### config.mk
export PLATFORM = asap7
export DESIGN_NAME = shift_frame
export DESIGN_NICKNAME = d
export VERILOG_FILES = /design/src/rtl/shift_frame_pkg.sv /design/src/rtl/frame_bit_counter.sv /design/src/rtl/shift_frame.sv
export SDC_FILE = /design/constraint.sdc
export NUM_CORES = 1
export LEC_CHECK = 0
export ABC_CLOCK_PERIOD_IN_PS = 510
export BUFFER_PORTS_ARGS = -buffer_cell BUFx2_ASAP7_75t_R
export CELL_PAD_IN_SITES_DETAIL_PLACEMENT = 1
export CELL_PAD_IN_SITES_GLOBAL_PLACEMENT = 1
export CORE_MARGIN = 3
export CORE_UTILIZATION = 43
export CORNER = WC
export DETAILED_ROUTE_END_ITERATION = 12
export GPL_TIMING_DRIVEN = 0
export PLACE_DENSITY = 0.79
export SLEW_MARGIN = 0
export SYNTH_ARGS = -nofsm -noshare
export SYNTH_HDL_FRONTEND = slang
export SYNTH_SLANG_ARGS = --single-unit
export TNS_END_PERCENT = 50
### constraint.sdc
# times in ps, capacitances in fF
create_clock -name CLK -period 510 [get_ports CLK]
set_clock_uncertainty 10 [all_clocks]
set_input_delay 25.5 -clock CLK [delete_from_list [all_inputs] [get_ports CLK]]
set_output_delay 25.5 -clock CLK [all_outputs]
set_load 1 [all_outputs]
### src/rtl/shift_frame_pkg.sv
// Shared types for the shift_frame serial/parallel framer.
// SHIFT_FRAME_PARITY_EN adds a trailing even-parity bit to each frame.
package shift_frame_pkg;

  typedef enum logic {S_EMPTY, S_FULL} out_state_t;
  typedef enum logic {ORD_LSB, ORD_MSB} bit_order_t;

  // Serial bits per frame, including the parity bit when enabled
  function automatic int frame_len(input int size);
`ifdef SHIFT_FRAME_PARITY_EN
    return size + 1;
`else
    return size;
`endif
  endfunction

endpackage

### src/rtl/frame_bit_counter.sv
// Bit counter that frames serial words and pulses wrap on the last bit.
// Frame length grows by one bit under SHIFT_FRAME_PARITY_EN.
module frame_bit_counter
  import shift_frame_pkg::*;
#(
  parameter int SIZE  = 8,
  parameter int CNT_W = $clog2(frame_len(SIZE) + 1)
) (
  input  logic             clk,
  input  logic             rst_n,
  input  logic             en,
  input  logic             load,
  output logic [CNT_W-1:0] cnt,
  output logic             wrap
);

  localparam logic [CNT_W-1:0] LAST = CNT_W'(frame_len(SIZE) - 1);

  assign wrap = en && !load && (cnt == LAST);

  always_ff @(posedge clk or negedge rst_n) begin
    if (!rst_n) begin
      cnt <= '0;
    end else if (load) begin
      cnt <= '0;
    end else if (en) begin
      cnt <= wrap ? '0 : cnt + 1'b1;
    end
  end

endmodule

### src/rtl/shift_frame.sv
// Framed shift register with bit-order select, parallel load and handshaked output.
// SHIFT_FRAME_PARITY_EN: frame carries a trailing even-parity bit, reported on PAR_ERR.
module shift_frame
  import shift_frame_pkg::*;
#(
  parameter int SIZE  = 8,
  parameter int CNT_W = $clog2(frame_len(SIZE) + 1)
) (
  input  logic             CLK,
  input  logic             RESET,
  input  logic             EN,
  input  logic             IN,
  input  logic             MSB_FIRST,
  input  logic             LOAD,
  input  logic [SIZE-1:0]  LOAD_DATA,
  input  logic             CLR_OVR,
  output logic             SOUT,
  output logic [CNT_W-1:0] BIT_CNT,
  output logic [SIZE-1:0]  OUT,
  output logic             OUT_VALID,
  input  logic             OUT_READY,
  output logic             OVERRUN
`ifdef SHIFT_FRAME_PARITY_EN
  ,
  output logic             PAR_ERR
`endif
);

  out_state_t      state, state_nxt;
  bit_order_t      order, ord_eff;
  logic [SIZE-1:0] sreg, shifted, frame;
  logic            wrap, first, shift;
  logic            out_load, ovr_set;

  frame_bit_counter #(
    .SIZE  (SIZE),
    .CNT_W (CNT_W)
  ) u_cnt (
    .clk   (CLK),
    .rst_n (RESET),
    .en    (EN),
    .load  (LOAD),
    .cnt   (BIT_CNT),
    .wrap  (wrap)
  );

  // First bit of a frame already shifts in the newly sampled order
  assign first   = EN && (BIT_CNT == '0);
  assign ord_eff = (LOAD || first) ? bit_order_t'(MSB_FIRST) : order;
  assign shifted = (ord_eff == ORD_MSB) ? {sreg[SIZE-2:0], IN}
                                        : {IN, sreg[SIZE-1:1]};
  assign SOUT      = (order == ORD_MSB) ? sreg[SIZE-1] : sreg[0];
  assign OUT_VALID = (state == S_FULL);

`ifdef SHIFT_FRAME_PARITY_EN
  logic par_calc;
  assign shift    = EN && !LOAD && (BIT_CNT != CNT_W'(SIZE));
  assign frame    = sreg;
  assign par_calc = ^{sreg, IN};
`else
  assign shift = EN && !LOAD;
  assign frame = shifted;
`endif

  always_ff @(posedge CLK or negedge RESET) begin
    if (!RESET) begin
      sreg  <= '0;
      order <= ORD_LSB;
    end else begin
      if (LOAD) sreg <= LOAD_DATA;
      else if (shift) sreg <= shifted;
      if (LOAD || first) order <= ord_eff;
    end
  end

  always_comb begin
    state_nxt = state;
    out_load  = 1'b0;
    ovr_set   = 1'b0;
    unique case (state)
      S_EMPTY: begin
        if (wrap) begin
          out_load  = 1'b1;
          state_nxt = S_FULL;
        end
      end
      S_FULL: begin
        if (wrap) begin
          if (OUT_READY) out_load = 1'b1;
          else ovr_set = 1'b1;
        end else if (OUT_READY) begin
          state_nxt = S_EMPTY;
        end
      end
      default: state_nxt = S_EMPTY;
    endcase
  end

  always_ff @(posedge CLK or negedge RESET) begin
    if (!RESET) begin
      state   <= S_EMPTY;
      OUT     <= '0;
      OVERRUN <= 1'b0;
    end else begin
      state <= state_nxt;
      if (out_load) OUT <= frame;
      if (ovr_set) OVERRUN <= 1'b1;
      else if (CLR_OVR) OVERRUN <= 1'b0;
    end
  end

`ifdef SHIFT_FRAME_PARITY_EN
  always_ff @(posedge CLK or negedge RESET) begin
    if (!RESET) PAR_ERR <= 1'b0;
    else if (out_load) PAR_ERR <= par_calc;
  end
`endif

endmodule

# ---- Word level (Yosys, flattened, before mapping)
# Index checks and enable logic that the tools add are counted.
dict set report op_classes {
  n_addsub 1
  n_eq_ne 1
  muxes 19
  reduce_logical 9
  bitwise_logic 1
}
# operator n
set ops {}
lappend ops {{$mux W8} 3}
lappend ops {{$mux W4} 3}
lappend ops {{$mux W1} 11}
lappend ops {{$reduce_bool A2 Y1} 3}
lappend ops {{$add A4 B1 Y4 const B} 1}
lappend ops {{$eq A4 B3 Y1 const B} 1}
lappend ops {{$logic_not A4 Y1} 1}
lappend ops {{$pmux W1 S2} 2}
lappend ops {{$logic_and A1 B1 Y1} 3}
lappend ops {{$logic_not A1 Y1} 1}
lappend ops {{$logic_or A1 B1 Y1} 1}
lappend ops {{$not A1 Y1} 1}
dict set report word_totals {
  register_bits 23
  wordCells 37
  output_inout_bits 15
}

# ---- Logic depth before layout (Yosys ltp)
# Gate-level depths: netlist (run 1).
dict set report logic_depth {
  depth_word 7
  depth_mapped 7
  mapped_depth_nobuf 5
}

# ---- By module
# From an unflattened synthesis (run 1), not the netlist that was laid out.
dict set report hier_totals {
  hier_cells 151
  area_unflattened_um2 20.266
}
# module instances seq_area_each_um2 cells_each area_per_inst_um2
set by_module_without_submodules {}
lappend by_module_without_submodules {shift_frame 1 7.203 130 17.161}
lappend by_module_without_submodules {frame_bit_counter 1 1.516 21 3.106}

# ---- Worst setup path before layout (run 1)
# No wires, ideal clock.
dict set report synth_timing {
  kind {register to register}
  start {reg u_cnt.cnt[0]}
  end {reg OUT[5]}
  slack_ps 74.3
  t_required_ps 466.0
  n_path_buf 2
  period_less_slack_ps 435.7
  arrival_time_ps 391.7
  path_stages_with_launch 8
  path_cell_list {DFFASRHQNx1 > OR3x1 > OR4x2 > AO21x1 > BUFx6f > BUFx12f > NAND2x1 > OA21x2}
}
dict set report synth_via {
  elab_chain_cells 5
  elab_cells_between_ends 10
  cone_classes {eq/ne (1); mux (5); reduce/logical (4)}
}
# element line_no
set synth_lines {}
lappend synth_lines {{start: declaration} frame_bit_counter.sv:13} ;# output logic [CNT_W-1:0] cnt,
lappend synth_lines {{start signal: assignment} frame_bit_counter.sv:27} ;# cnt <= wrap ? '0 : cnt + 1'b1;
lappend synth_lines {{branches (longest 5 deep; another with $eq A4 B3 Y1)} -}
lappend synth_lines {{end signal: assignment} shift_frame.sv:106} ;# if (out_load) OUT <= frame;
lappend synth_lines {{end: declaration} shift_frame.sv:19} ;# output logic [SIZE-1:0] OUT,
# Parallel ways; which one is timed is not known.
# A chain may end at the register's enable or synchronous reset.

# ---- Final worst setup path (run 1)
dict set report layout_timing {
  start {reg u_cnt.cnt[0]}
  end {reg OUT[6]}
}
# The elaborated chain is that of the path after synthesis.

==> reports/summary.txt, run 1 <==
Worst hold slack - 3.00 ps
Endpoints failing hold - 0
Critical path startpoint category - flip-flop
Max stage delay cell, worst path - DFFASRHQNx1
TritonCTS Buffers - 3
Number of gates resized after cts - 0
Area of the multi-input gates - 7.17 um^2
Final Max Tran Viols - 0
R2r worst-path depth - 7
Setup ws final - 41.9 ps
Antenna diode count - 0
Initial drt markers - 39
Critical-path cell list - OR3x1 -> OR4x2 -> AO21x1 -> BUFx6f -> BUFx12f -> NAND2x1 -> OA21x2
Reg2reg setup slack - 42 ps
Largest net degree at the start of global routing - 24
Residual DRC - 0
Via/cell ratio - 5.77
Reg2reg end - OUT[6]
Hold-fix buffers, CTS - 24
Setup Crit Path Kind - reg2reg
Core footprint - 39.9 um^2
Post-synth cell types - 23
Gr ovfl total - 0
Worst path max stage delay - 127 ps
Clock transition at path regs - 59 ps
Tot GR Track Use - 3.81%
Clk sinks - 23
LEAKAGE - 0.251 uW
Finished Cell Area - 24.7 um^2
Most frequent cells in the layout - 65 x BUFx2, 27 x INVx1, 23 x DFFASRHQNx1, 23 x TIEHIx1, 11 x OR3x1
Flip-flop and latch area - 8.72 um^2
Post-route antenna net violation count - 0
Die Wd - 12.5 um
Avg Cell Area, Syn - 0.140 um^2
Vias in the first global route - 1519
F_max - 2140 MHz
Mapped cell area - 18.0 um^2
First-pass GRT wire length - 735 um
Final worst path period share - 91.8%
Final setup vio count - 0
Fraction of registers with async set/reset - 100%
Die height - 12.5 um
Max VDD drop - 1.25 mV
Pre-CTS setup slack - 53.8 ps
Detailed Routing Iterations Pass 1 - 4
Crit Path Max Fanout - 10
Synth Instances - 128
Max cap viols - 0
P&R area growth vs syn - 37.1%
Synth Flop Type - DFFASRHQNx1
Cell Pwr Density - 3180 nW/um^2
Ratio of cells with drive above 1 in the final layout - 40.5%
Commonest non-fill, non-tap cell in the layout - BUFx2
Max Buffers Root-to-Sink - 2
Drt total wl - 473 um
Critical path arrival - 505 ps
Status - finished clean
Yosys reg bits - 23
Min Tclk post-route - 468 ps
Htree depth - 1
HP Class - in2async
Worst slew margin - 50.2%
Unrepaired setup endpoints after global routing - no
Final Wtd Congestion - 0.493
CTS tree - done
Row count - 23
Layout filler cell count - 338
Synth warn - 1
Wirelength per Cell - 1.85 um
Initial Util - 45.0%
CP required - 547 ps
Worst-Skew Late Latency - 73 ps
Setup Buffers After CTS - 0
Final Non-Filler Cells - 256
Fin Setup TNS - 0 ps
DR vias - 1476
Dpl cells - 226
Seq/Total Area, Yosys - 48.5%
IO Count - 31
Dpl hpwl - 357 um
Die area - 155 um^2
CTS Root Cell - BUFx2
Worst slew pin tran - 159 ps
Critical Path Sink Type - flip-flop
Placed cell areas - 22.5 um^2
PortBufs - 30
Net count, final - 227
Critical R2R Launch - u_cnt.cnt[0]
==> worst max path at each step <==
stage                       from      to  slack, ps  cells past startpoint
global placement    u_cnt.cnt[0]  OUT[5]         60                      7
floorplan           u_cnt.cnt[0]  OUT[5]         74                      7
CTS                 u_cnt.cnt[0]  OUT[6]         41                      7
global route        u_cnt.cnt[0]  OUT[5]         27                      7
detailed placement  u_cnt.cnt[0]  OUT[6]         54                      7
finish              u_cnt.cnt[0]  OUT[6]         42                      7
==> layout make-up <==
| class | instances | area share (%) |
|---|---|---|
| well taps | 46 | 5.44 |
| multi-input cells | 69 | 29.1 |
| repair buffers | 56 | 16.6 |
| flip-flops and latches | 23 | 35.4 |
| plain buffers | 8 | 3.49 |
| clock buffers | 4 | 1.18 |
| tie cells | 23 | 4.08 |
| inverters | 27 | 4.79 |
==> registers in the layout, summed over array words and instances (netlist names) <==
| signal | flops |
|---|---|
| OUT | 8 |
| u_cnt.cnt | 4 |
| sreg | 8 |
| order | 1 |
| OUT_VALID | 1 |
| OVERRUN | 1 |
==> Yosys cell counts, types with 2 or more instances <==
cell	count	area, um^2
AOI21x1	6	0.700
AO21x1	4	0.350
DFFASRHQNx1	23	8.72
INVx1	27	1.18
OA21x2	9	0.919
OA211x2	2	0.233
BUFx2	5	0.365
AO221x1	7	1.02
OR3x1	11	0.962
AND2x2	2	0.175
OAI21x1	3	0.350
AND3x1	9	0.787
NAND2x1	10	0.875
==> worst max-delay path: cells and delay by family (launching register included) <==
| family | cells | cell delay, ps |
|---|---|---|
| compound gates | 2 | 76 |
| buf+inv | 2 | 65 |
| flops | 1 | 127 |
| simple gates | 3 | 162 |
==> stage by stage <==
step                      util, %  total power (uW)
after global routing         61.8              81.8
after floorplan                 -              52.5
final                        61.8              78.4
after global placement       56.3              58.0
after detailed placement     56.3              58.2
after CTS                    61.4              78.6
==> power breakdown <==
group	total [uW]	switching [uW]	internal, uW
sequential	37.8	2.65	35.1
combinational	22.0	10.9	10.9
clock	18.6	12.3	6.23
==> layer usage <==
layer / global-route usage [%] / wire length [um] / up-vias / part of all wire (%)
M5: 1.91 / 32 / 0 / 6.8
M7: 0 / 0 / - / 0
M6: 0 / 0 / 0 / 0
M3: 8.03 / 238 / 74 / 50
M4: 1.90 / 51 / 22 / 11
M2: 6.73 / 151 / 816 / 32
M1: - / - / 564 / -
==> cell families after synthesis <==
family                 after synthesis  share of synthesized area [%]
other                                1                          0.243
XOR/XNOR                             1                          0.892
flip-flops                          23                           48.5
AND/OR/NAND/NOR                     36                           18.2
AO/OA/AOI/OAI                       32                           20.8
buffers and inverters               35                           11.4
Note: power is estimated with default switching activity, not from simulation.
==> run 2: changes to the inputs <==
PLACE_DENSITY = default   (was 0.79)
PLACE_DENSITY_LB_ADDON = 0.1   (was default)
==> run 2 against run 1 <==
Compared with the run above:
- maximum frequency grew 0.50%
- routed wire length shrank 6.3%
- sequential power is essentially flat
- sequential cell count is the same
- cell area is the same
- critical path type unchanged
- highest routed layer unchanged
==> reports/summary.txt, run 2 (synthesis results as in run 1) <==
Worst-Skew Late Latency - 72 ps (about the same)
Setup ws final - 44.3 ps (+2.35 ps)
PortBufs - 30 (unchanged)
Htree depth - 1 (unchanged)
Via/cell ratio - 5.61 (-2.8%)
Die area - 155 um^2 (unchanged)
Fin Setup TNS - 0 ps (unchanged)
Worst path max stage delay - 126 ps (about the same)
Internal power - 52.2 uW (about the same)
Status - finished clean
Critical Path Sink Type - flip-flop
Switch Pwr - 25.7 uW (-0.77%)
Drt total wl - 443 um (-6.3%)
Worst slew margin - 52.8% (+2.6 points)
Commonest non-fill, non-tap cell in the layout - BUFx2
Switching part of the total - 32.8% (-0.17 points)
Final worst path period share - 91.3% (-0.46 points)
Max stage delay cell, worst path - DFFASRHQNx1
Clock share of power - 23.8% (about the same)
Max VDD drop - 1.05 mV (-16%)
IO Count - 31 (unchanged)
Cell Pwr Density - 3170 nW/um^2 (-0.25%)
Dpl cells - 226 (unchanged)
Largest net degree at the start of global routing - 24 (unchanged)
Post-route antenna net violation count - 0 (unchanged)
HP Class - in2async
TritonCTS Buffers - 3 (unchanged)
Power Total - 78.2 uW (-0.25%)
Layout filler cell count - 334 (-1.2%)
Unrepaired setup endpoints after global routing - no
Final Max Tran Viols - 0 (unchanged)
CP required - 548 ps (about the same)
Setup Crit Path Kind - reg2reg
Initial drt markers - 38 (-2.6%)
Clk sinks - 23 (unchanged)
Endpoints failing hold - 0 (unchanged)
Initial Util - 45.0% (unchanged)
Critical-path cell list - OR3x1 -> OR4x2 -> AO21x1 -> BUFx6f -> BUFx12f -> NAND2x1 -> OA21x2
Max cap viols - 0 (unchanged)
Dpl hpwl - 346 um (-3.2%)
CTS tree - done
Clock transition at path regs - 60 ps (about the same)
Share of power burned in registers - 48.3% (about the same)
Tot GR Track Use - 3.62% (-0.19 points)
Pre-CTS setup slack - 55.9 ps (+2.10 ps)
Min Tclk post-route - 466 ps (-2.35 ps)
CTS Root Cell - BUFx2
Crit Path Max Fanout - 10 (unchanged)
Final Non-Filler Cells - 256 (unchanged)
Wirelength per Cell - 1.73 um (-6.3%)
Gr ovfl total - 0 (unchanged)
Delay-heaviest family, CP - simple AND/OR/NAND/NOR gates
Comb power frac - 27.9% (-0.2 points)
DR vias - 1435 (-2.8%)
Row count - 23 (unchanged)
P&R area growth vs syn - 37.1% (unchanged)
Net count, final - 227 (unchanged)
Die height - 12.5 um (unchanged)
Reg2reg setup slack - 44 ps (+2 ps)
Final Wtd Congestion - 0.492 (about the same)
Max Buffers Root-to-Sink - 2 (unchanged)
Worst hold slack - 0.147 ps (-2.85 ps)
Number of gates resized after cts - 0 (unchanged)
Buffers and inverters on the worst path - 2 (unchanged)
Top flop regs - OUT: 8 flops, sreg: 8 flops, u_cnt.cnt: 4 flops
LEAKAGE - 0.251 uW (unchanged)
Vias in the first global route - 1407 (-7.4%)
First-pass GRT wire length - 707 um (-3.8%)
Final setup vio count - 0 (unchanged)
Ratio of cells with drive above 1 in the final layout - 40.5% (unchanged)
Detailed Routing Iterations Pass 1 - 6 (+2)
Setup Buffers After CTS - 0 (unchanged)
Die Wd - 12.5 um (unchanged)
Residual DRC - 0 (unchanged)
Core footprint - 39.9 um^2 (unchanged)
Antenna diode count - 0 (unchanged)
Worst slew pin tran - 151 ps (-8.26 ps)
Critical path arrival - 504 ps (-2 ps)
Critical path startpoint category - flip-flop
Most frequent cells in the layout - 65 x BUFx2, 27 x INVx1, 23 x DFFASRHQNx1, 23 x TIEHIx1, 11 x OR3x1
F_max - 2150 MHz (+0.50%)
-- run 2: cell counts in the layout (fill, tap and decap cells not counted) --
Identical to the previous run, type by type.
-- run 2: final cells by class --
class / count / area [um^2] / share of cell area, %
timing repair buffer: 56 / 4.08 / 16.6
clock buffer: 4 / 0.292 / 1.18
buffer: 8 / 0.860 / 3.49
tap: 46 / 1.34 / 5.44
tie: 23 / 1.01 / 4.08
inverter: 27 / 1.18 / 4.79
sequential: 23 / 8.72 / 35.4
multi-input combinational: 69 / 7.17 / 29.1
-- run 2: worst min-delay path, stage by stage --
cell and delay [ps]:
BUFx2 19, BUFx2 23, BUFx2 75
-- run 2: per-stage QoR --
step | util [%] | area [um^2]
2_1_floorplan | - | 18.9
3_3_place_gp | 56.3 | 22.5
3_5_place_dp | 56.3 | 22.5
4_1_cts | 61.1 | 24.4
5_1_grt | 61.8 | 24.7
6_report | 61.8 | 24.7
-- run 2: path summary, 6_finish.rpt --
kind / start / end / cells past startpoint
max in group asynchronous: RESET / u_cnt.cnt[2] / 3
min: RESET / sreg[5] / 3
min in group CLK: IN / OUT[0] / 3
min reg2reg: OUT[7] / OUT[7] / 2
max: u_cnt.cnt[0] / OUT[6] / 7
max reg2reg: u_cnt.cnt[0] / OUT[6] / 7
-- run 2: power by group through the flow --
| stage | registers (uW) | logic [uW] | clock network (uW) |
|---|---|---|---|
| 3_3_place_gp | 38.7 | 19.2 | 0 |
| 2_1_floorplan | 38.4 | 14.2 | 0 |
| 4_1_cts | 37.8 | 21.5 | 18.8 |
| 5_1_grt | 38.0 | 23.3 | 20.5 |
| 6_report | 37.8 | 21.8 | 18.6 |
| 3_5_place_dp | 38.8 | 19.5 | 0 |
-- run 2: repair_timing --
item                       CTS  global route
setup endpoints to repair    0             0
hold endpoints to repair    34             4
hold buffers                22             4
-- run 2: routing by layer --
metal	GRT usage [%]	routed length, um	up-vias	share of wire (%)
M1	-	-	564	-
M2	7.31	158	783	36
M3	6.96	206	69	47
M4	1.90	51	19	12
M5	1.54	27	0	6.1
M6	0	0	0	0
M7	0	0	-	0
==> run 3: changes to the inputs <==
CTS_CLUSTER_SIZE = 8   (was default)
PLACE_DENSITY = 0.83   (was default)
PLACE_DENSITY_LB_ADDON = default   (was 0.1)
SYNTH_HIERARCHICAL = 1   (was default)
SYNTH_MINIMUM_KEEP_SIZE = 0   (was default)
==> run 3 against run 2 <==
Compared with the run above:
- final cell count up 2.3%
- worst hold slack gained 1.8 ps
- worst setup slack lost 23 ps
- via count is 8.6% higher
- sequential cell count is the same
- clock power up 30%
- count of clock-buffer cells in the layout did not move
- sequential share of layout area down 1.5 points
- first-iteration DRC count shrank 37%
- highest routed layer unchanged
- area after synthesis increased by 13%
- global-route usage grew 0.11 points
==> reports/summary.txt, run 3 <==
Layout filler cell count - 360 (+7.8%)
Synth warn - 33 (+32)
Final Max Tran Viols - 0 (unchanged)
Status - finished clean
CTS Root Cell - BUFx2
Critical-path cell list - OR4x2 -> NOR3x1 -> OAI21x1 -> BUFx2 -> OR3x1 -> OA211x2 -> BUFx3
Placed cell areas - 24.8 um^2 (+10%)
Worst slew pin tran - 159 ps (+7.49 ps)
Clock transition at path regs - 63 ps (+2 ps)
Wirelength per Cell - 1.96 um (+13%)
Clk sinks - 23 (unchanged)
Setup Buffers After CTS - 0 (unchanged)
TritonCTS Buffers - 3 (unchanged)
Largest net degree at the start of global routing - 24 (unchanged)
Seq/Total Area, Yosys - 43.0% (-5.5 points)
Fin Setup TNS - 0 ps (unchanged)
Residual DRC - 0 (unchanged)
Comb power frac - 30.9% (+3.0 points)
Dpl hpwl - 409 um (+18%)
Setup Crit Path Kind - reg2reg
Main area contributors after synthesis - DFFASRHQNx1 43%, AND3x1 9.1%, INVx1 5.2%
Max VDD drop - 0.888 mV (-15%)
Fraction of registers with async set/reset - 100% (unchanged)
HP Class - in2async
Critical Path Sink Type - flip-flop
Detailed Routing Iterations Pass 1 - 4 (-2)
Die area - 166 um^2 (+6.5%)
Share of power burned in registers - 41.6% (-6.7 points)
PortBufs - 30 (unchanged)
Synth area leader - DFFASRHQNx1
Drt total wl - 513 um (+16%)
Final worst path period share - 95.8% (+4.4 points)
Final setup vio count - 0 (unchanged)
Max stage delay cell, worst path - DFFASRHQNx1
Synth Instances - 151 (+18%)
Buffers and inverters on the worst path - 2 (unchanged)
Clock share of power - 27.6% (+3.8 points)
Most frequent cells in the layout - 44 x BUFx2, 24 x INVx1, 23 x DFFASRHQNx1, 23 x TIEHIx1, 21 x AND3x1
Unrepaired setup endpoints after global routing - no
Ratio of cells with drive above 1 in the final layout - 40.7% (+0.18 points)
P&R area growth vs syn - 27.2%
Max Buffers Root-to-Sink - 2 (unchanged)
CTS tree - done
Final Wtd Congestion - 0.479 (-2.8%)
Initial drt markers - 24 (-37%)
Share of the synthesized area in the top cell type - 43.0% (-5.5 points)
Vias in the first global route - 1547 (+10%)
CP required - 575 ps (+27 ps)
F_max - 2050 MHz (-4.6%)
Gr ovfl total - 0 (unchanged)
Max cap viols - 0 (unchanged)
Dpl cells - 250 (+11%)
Finished Cell Area - 25.8 um^2 (+4.6%)
Row count - 24 (+4.3%)
Crit Path Max Fanout - 10 (unchanged)
Min Tclk post-route - 488 ps (+22.7 ps)
Final Non-Filler Cells - 262 (+2.3%)
Via/cell ratio - 5.95 (+6.1%)
Die Wd - 12.9 um (+3.2%)
Internal power - 58.5 uW (+12%)
Commonest non-fill, non-tap cell in the layout - BUFx2
Critical path arrival - 553 ps (+50 ps)
Switch Pwr - 29.0 uW (+13%)
Worst path max stage delay - 127 ps (about the same)
Net count, final - 231 (+1.8%)
DR vias - 1558 (+8.6%)
Die height - 12.9 um (+3.2%)
Initial Util - 46.0% (+0.92 points)
Mapped cell area - 20.3 um^2 (+13%)
IO Count - 31 (unchanged)
Critical path startpoint category - flip-flop
Cell Pwr Density - 3410 nW/um^2 (+7.4%)
Worst slew margin - 50.4% (-2.3 points)
Core footprint - 44.1 um^2 (+10%)
Pre-CTS setup slack - 28.2 ps (-27.7 ps)
Setup ws final - 21.6 ps (-22.7 ps)
Endpoints failing hold - 0 (unchanged)
Count leader, synth - INVx1
Switching part of the total - 33.0% (+0.20 points)
Tot GR Track Use - 3.73% (+0.11 points)
Post-route antenna net violation count - 0 (unchanged)
Yosys reg bits - 23 (unchanged)
Synth Flop Type - DFFASRHQNx1
Antenna diode count - 0 (unchanged)
Htree depth - 1 (unchanged)
Delay-heaviest family, CP - simple AND/OR/NAND/NOR gates
First-pass GRT wire length - 792 um (+12%)
Commonest cells in the synthesized netlist - 24 x INVx1, 23 x DFFASRHQNx1, 21 x AND3x1
Avg Cell Area, Syn - 0.134 um^2 (-4.4%)
Post-synth cell types - 30 (+30%)
LEAKAGE - 0.261 uW (+4.0%)
Worst-Skew Late Latency - 73 ps (about the same)
Top flop regs - OUT: 8 flops, sreg: 8 flops, u_cnt/cnt: 4 flops
run 3: cell count changes after synthesis, moves of 5 or more:
cell     previous run  this run
AND3x1              9        21
AOI21x1             6         0
OR3x2               0         5
AO221x1             7         0
NAND2x1            10         1
run 3: cell type report:
cell class / instances / area [um^2] / share of cell area (%)
clock buffer: 4 / 0.423 / 1.64
sequential: 23 / 8.72 / 33.8
inverter: 30 / 1.46 / 5.66
timing repair buffer: 38 / 2.77 / 10.7
buffer: 9 / 0.977 / 3.79
tap: 48 / 1.40 / 5.43
tie: 23 / 1.01 / 3.90
multi-input combinational: 87 / 9.03 / 35.0
run 3: cell families after synthesis:
logic type / share of synthesized area [%]
AOI/OAI and AO/OA: 18.8
xor gates and xnor gates: 0.791
buffers and inverters: 12.0
DFF: 43.0
other: 0.432
and+or+nand+nor: 25.0
run 3: metal layers:
metal | global-route usage, % | vias to the layer above | wire [um]
M1 | - | 609 | -
M2 | 7.28 | 863 | 181
M3 | 7.49 | 67 | 255
M4 | 2.07 | 19 | 56
M5 | 1.27 | 0 | 19
M6 | 0 | 0 | 0
M7 | 0 | - | 0
run 3: stage by stage:
| step | utilization (%) | total power (uW) | hold WS (ps) |
|---|---|---|---|
| floorplan | - | 56.8 | -12.7 |
| global placement | 56.2 | 63.2 | 49.9 |
| detailed placement | 56.2 | 63.8 | 51.1 |
| CTS | 58.5 | 87.9 | 3.70 |
| global route | 58.5 | 91.0 | 2.79 |
| finish | 58.5 | 87.8 | 1.99 |
run 3: path summary, 6_finish.rpt:
kind / startpoint / cells after the start / slack, ps / to
hold reg to reg: OUT[7] / 1 / 86 / OUT[7]
min in group CLK: OUT_READY / 4 / 7 / OUT_VALID
setup / recovery: u_cnt/cnt[0] / 7 / 22 / OUT[5]
setup reg to reg: u_cnt/cnt[0] / 7 / 22 / OUT[5]
hold / removal: RESET / 3 / 2 / OUT[5]
max in group asynchronous: RESET / 3 / 445 / order
run 3: power by group through the flow:
stage	Sequential, uW	Clock (uW)	Combinational [uW]
2_1_floorplan	37.2	0	19.6
3_3_place_gp	37.4	0	25.8
3_5_place_dp	37.5	0	26.3
4_1_cts	36.5	24.3	27.1
5_1_grt	36.7	25.7	28.6
6_report	36.5	24.2	27.1
run 3: repair_timing:
| action | in CTS | in global routing |
|---|---|---|
| endpoints found under the hold margin | 31 | 0 |
| hold buffers | 8 | 0 |
| resized for setup | 0 | 0 |
run 3: worst register-to-register path: cells and delay by family, from the launching register on:
kind / cells / stage delay [ps]
and+or+nand+nor: 3 / 177
buffers and inverters: 2 / 86
AOI/OAI and AO/OA: 2 / 92
DFF: 1 / 127
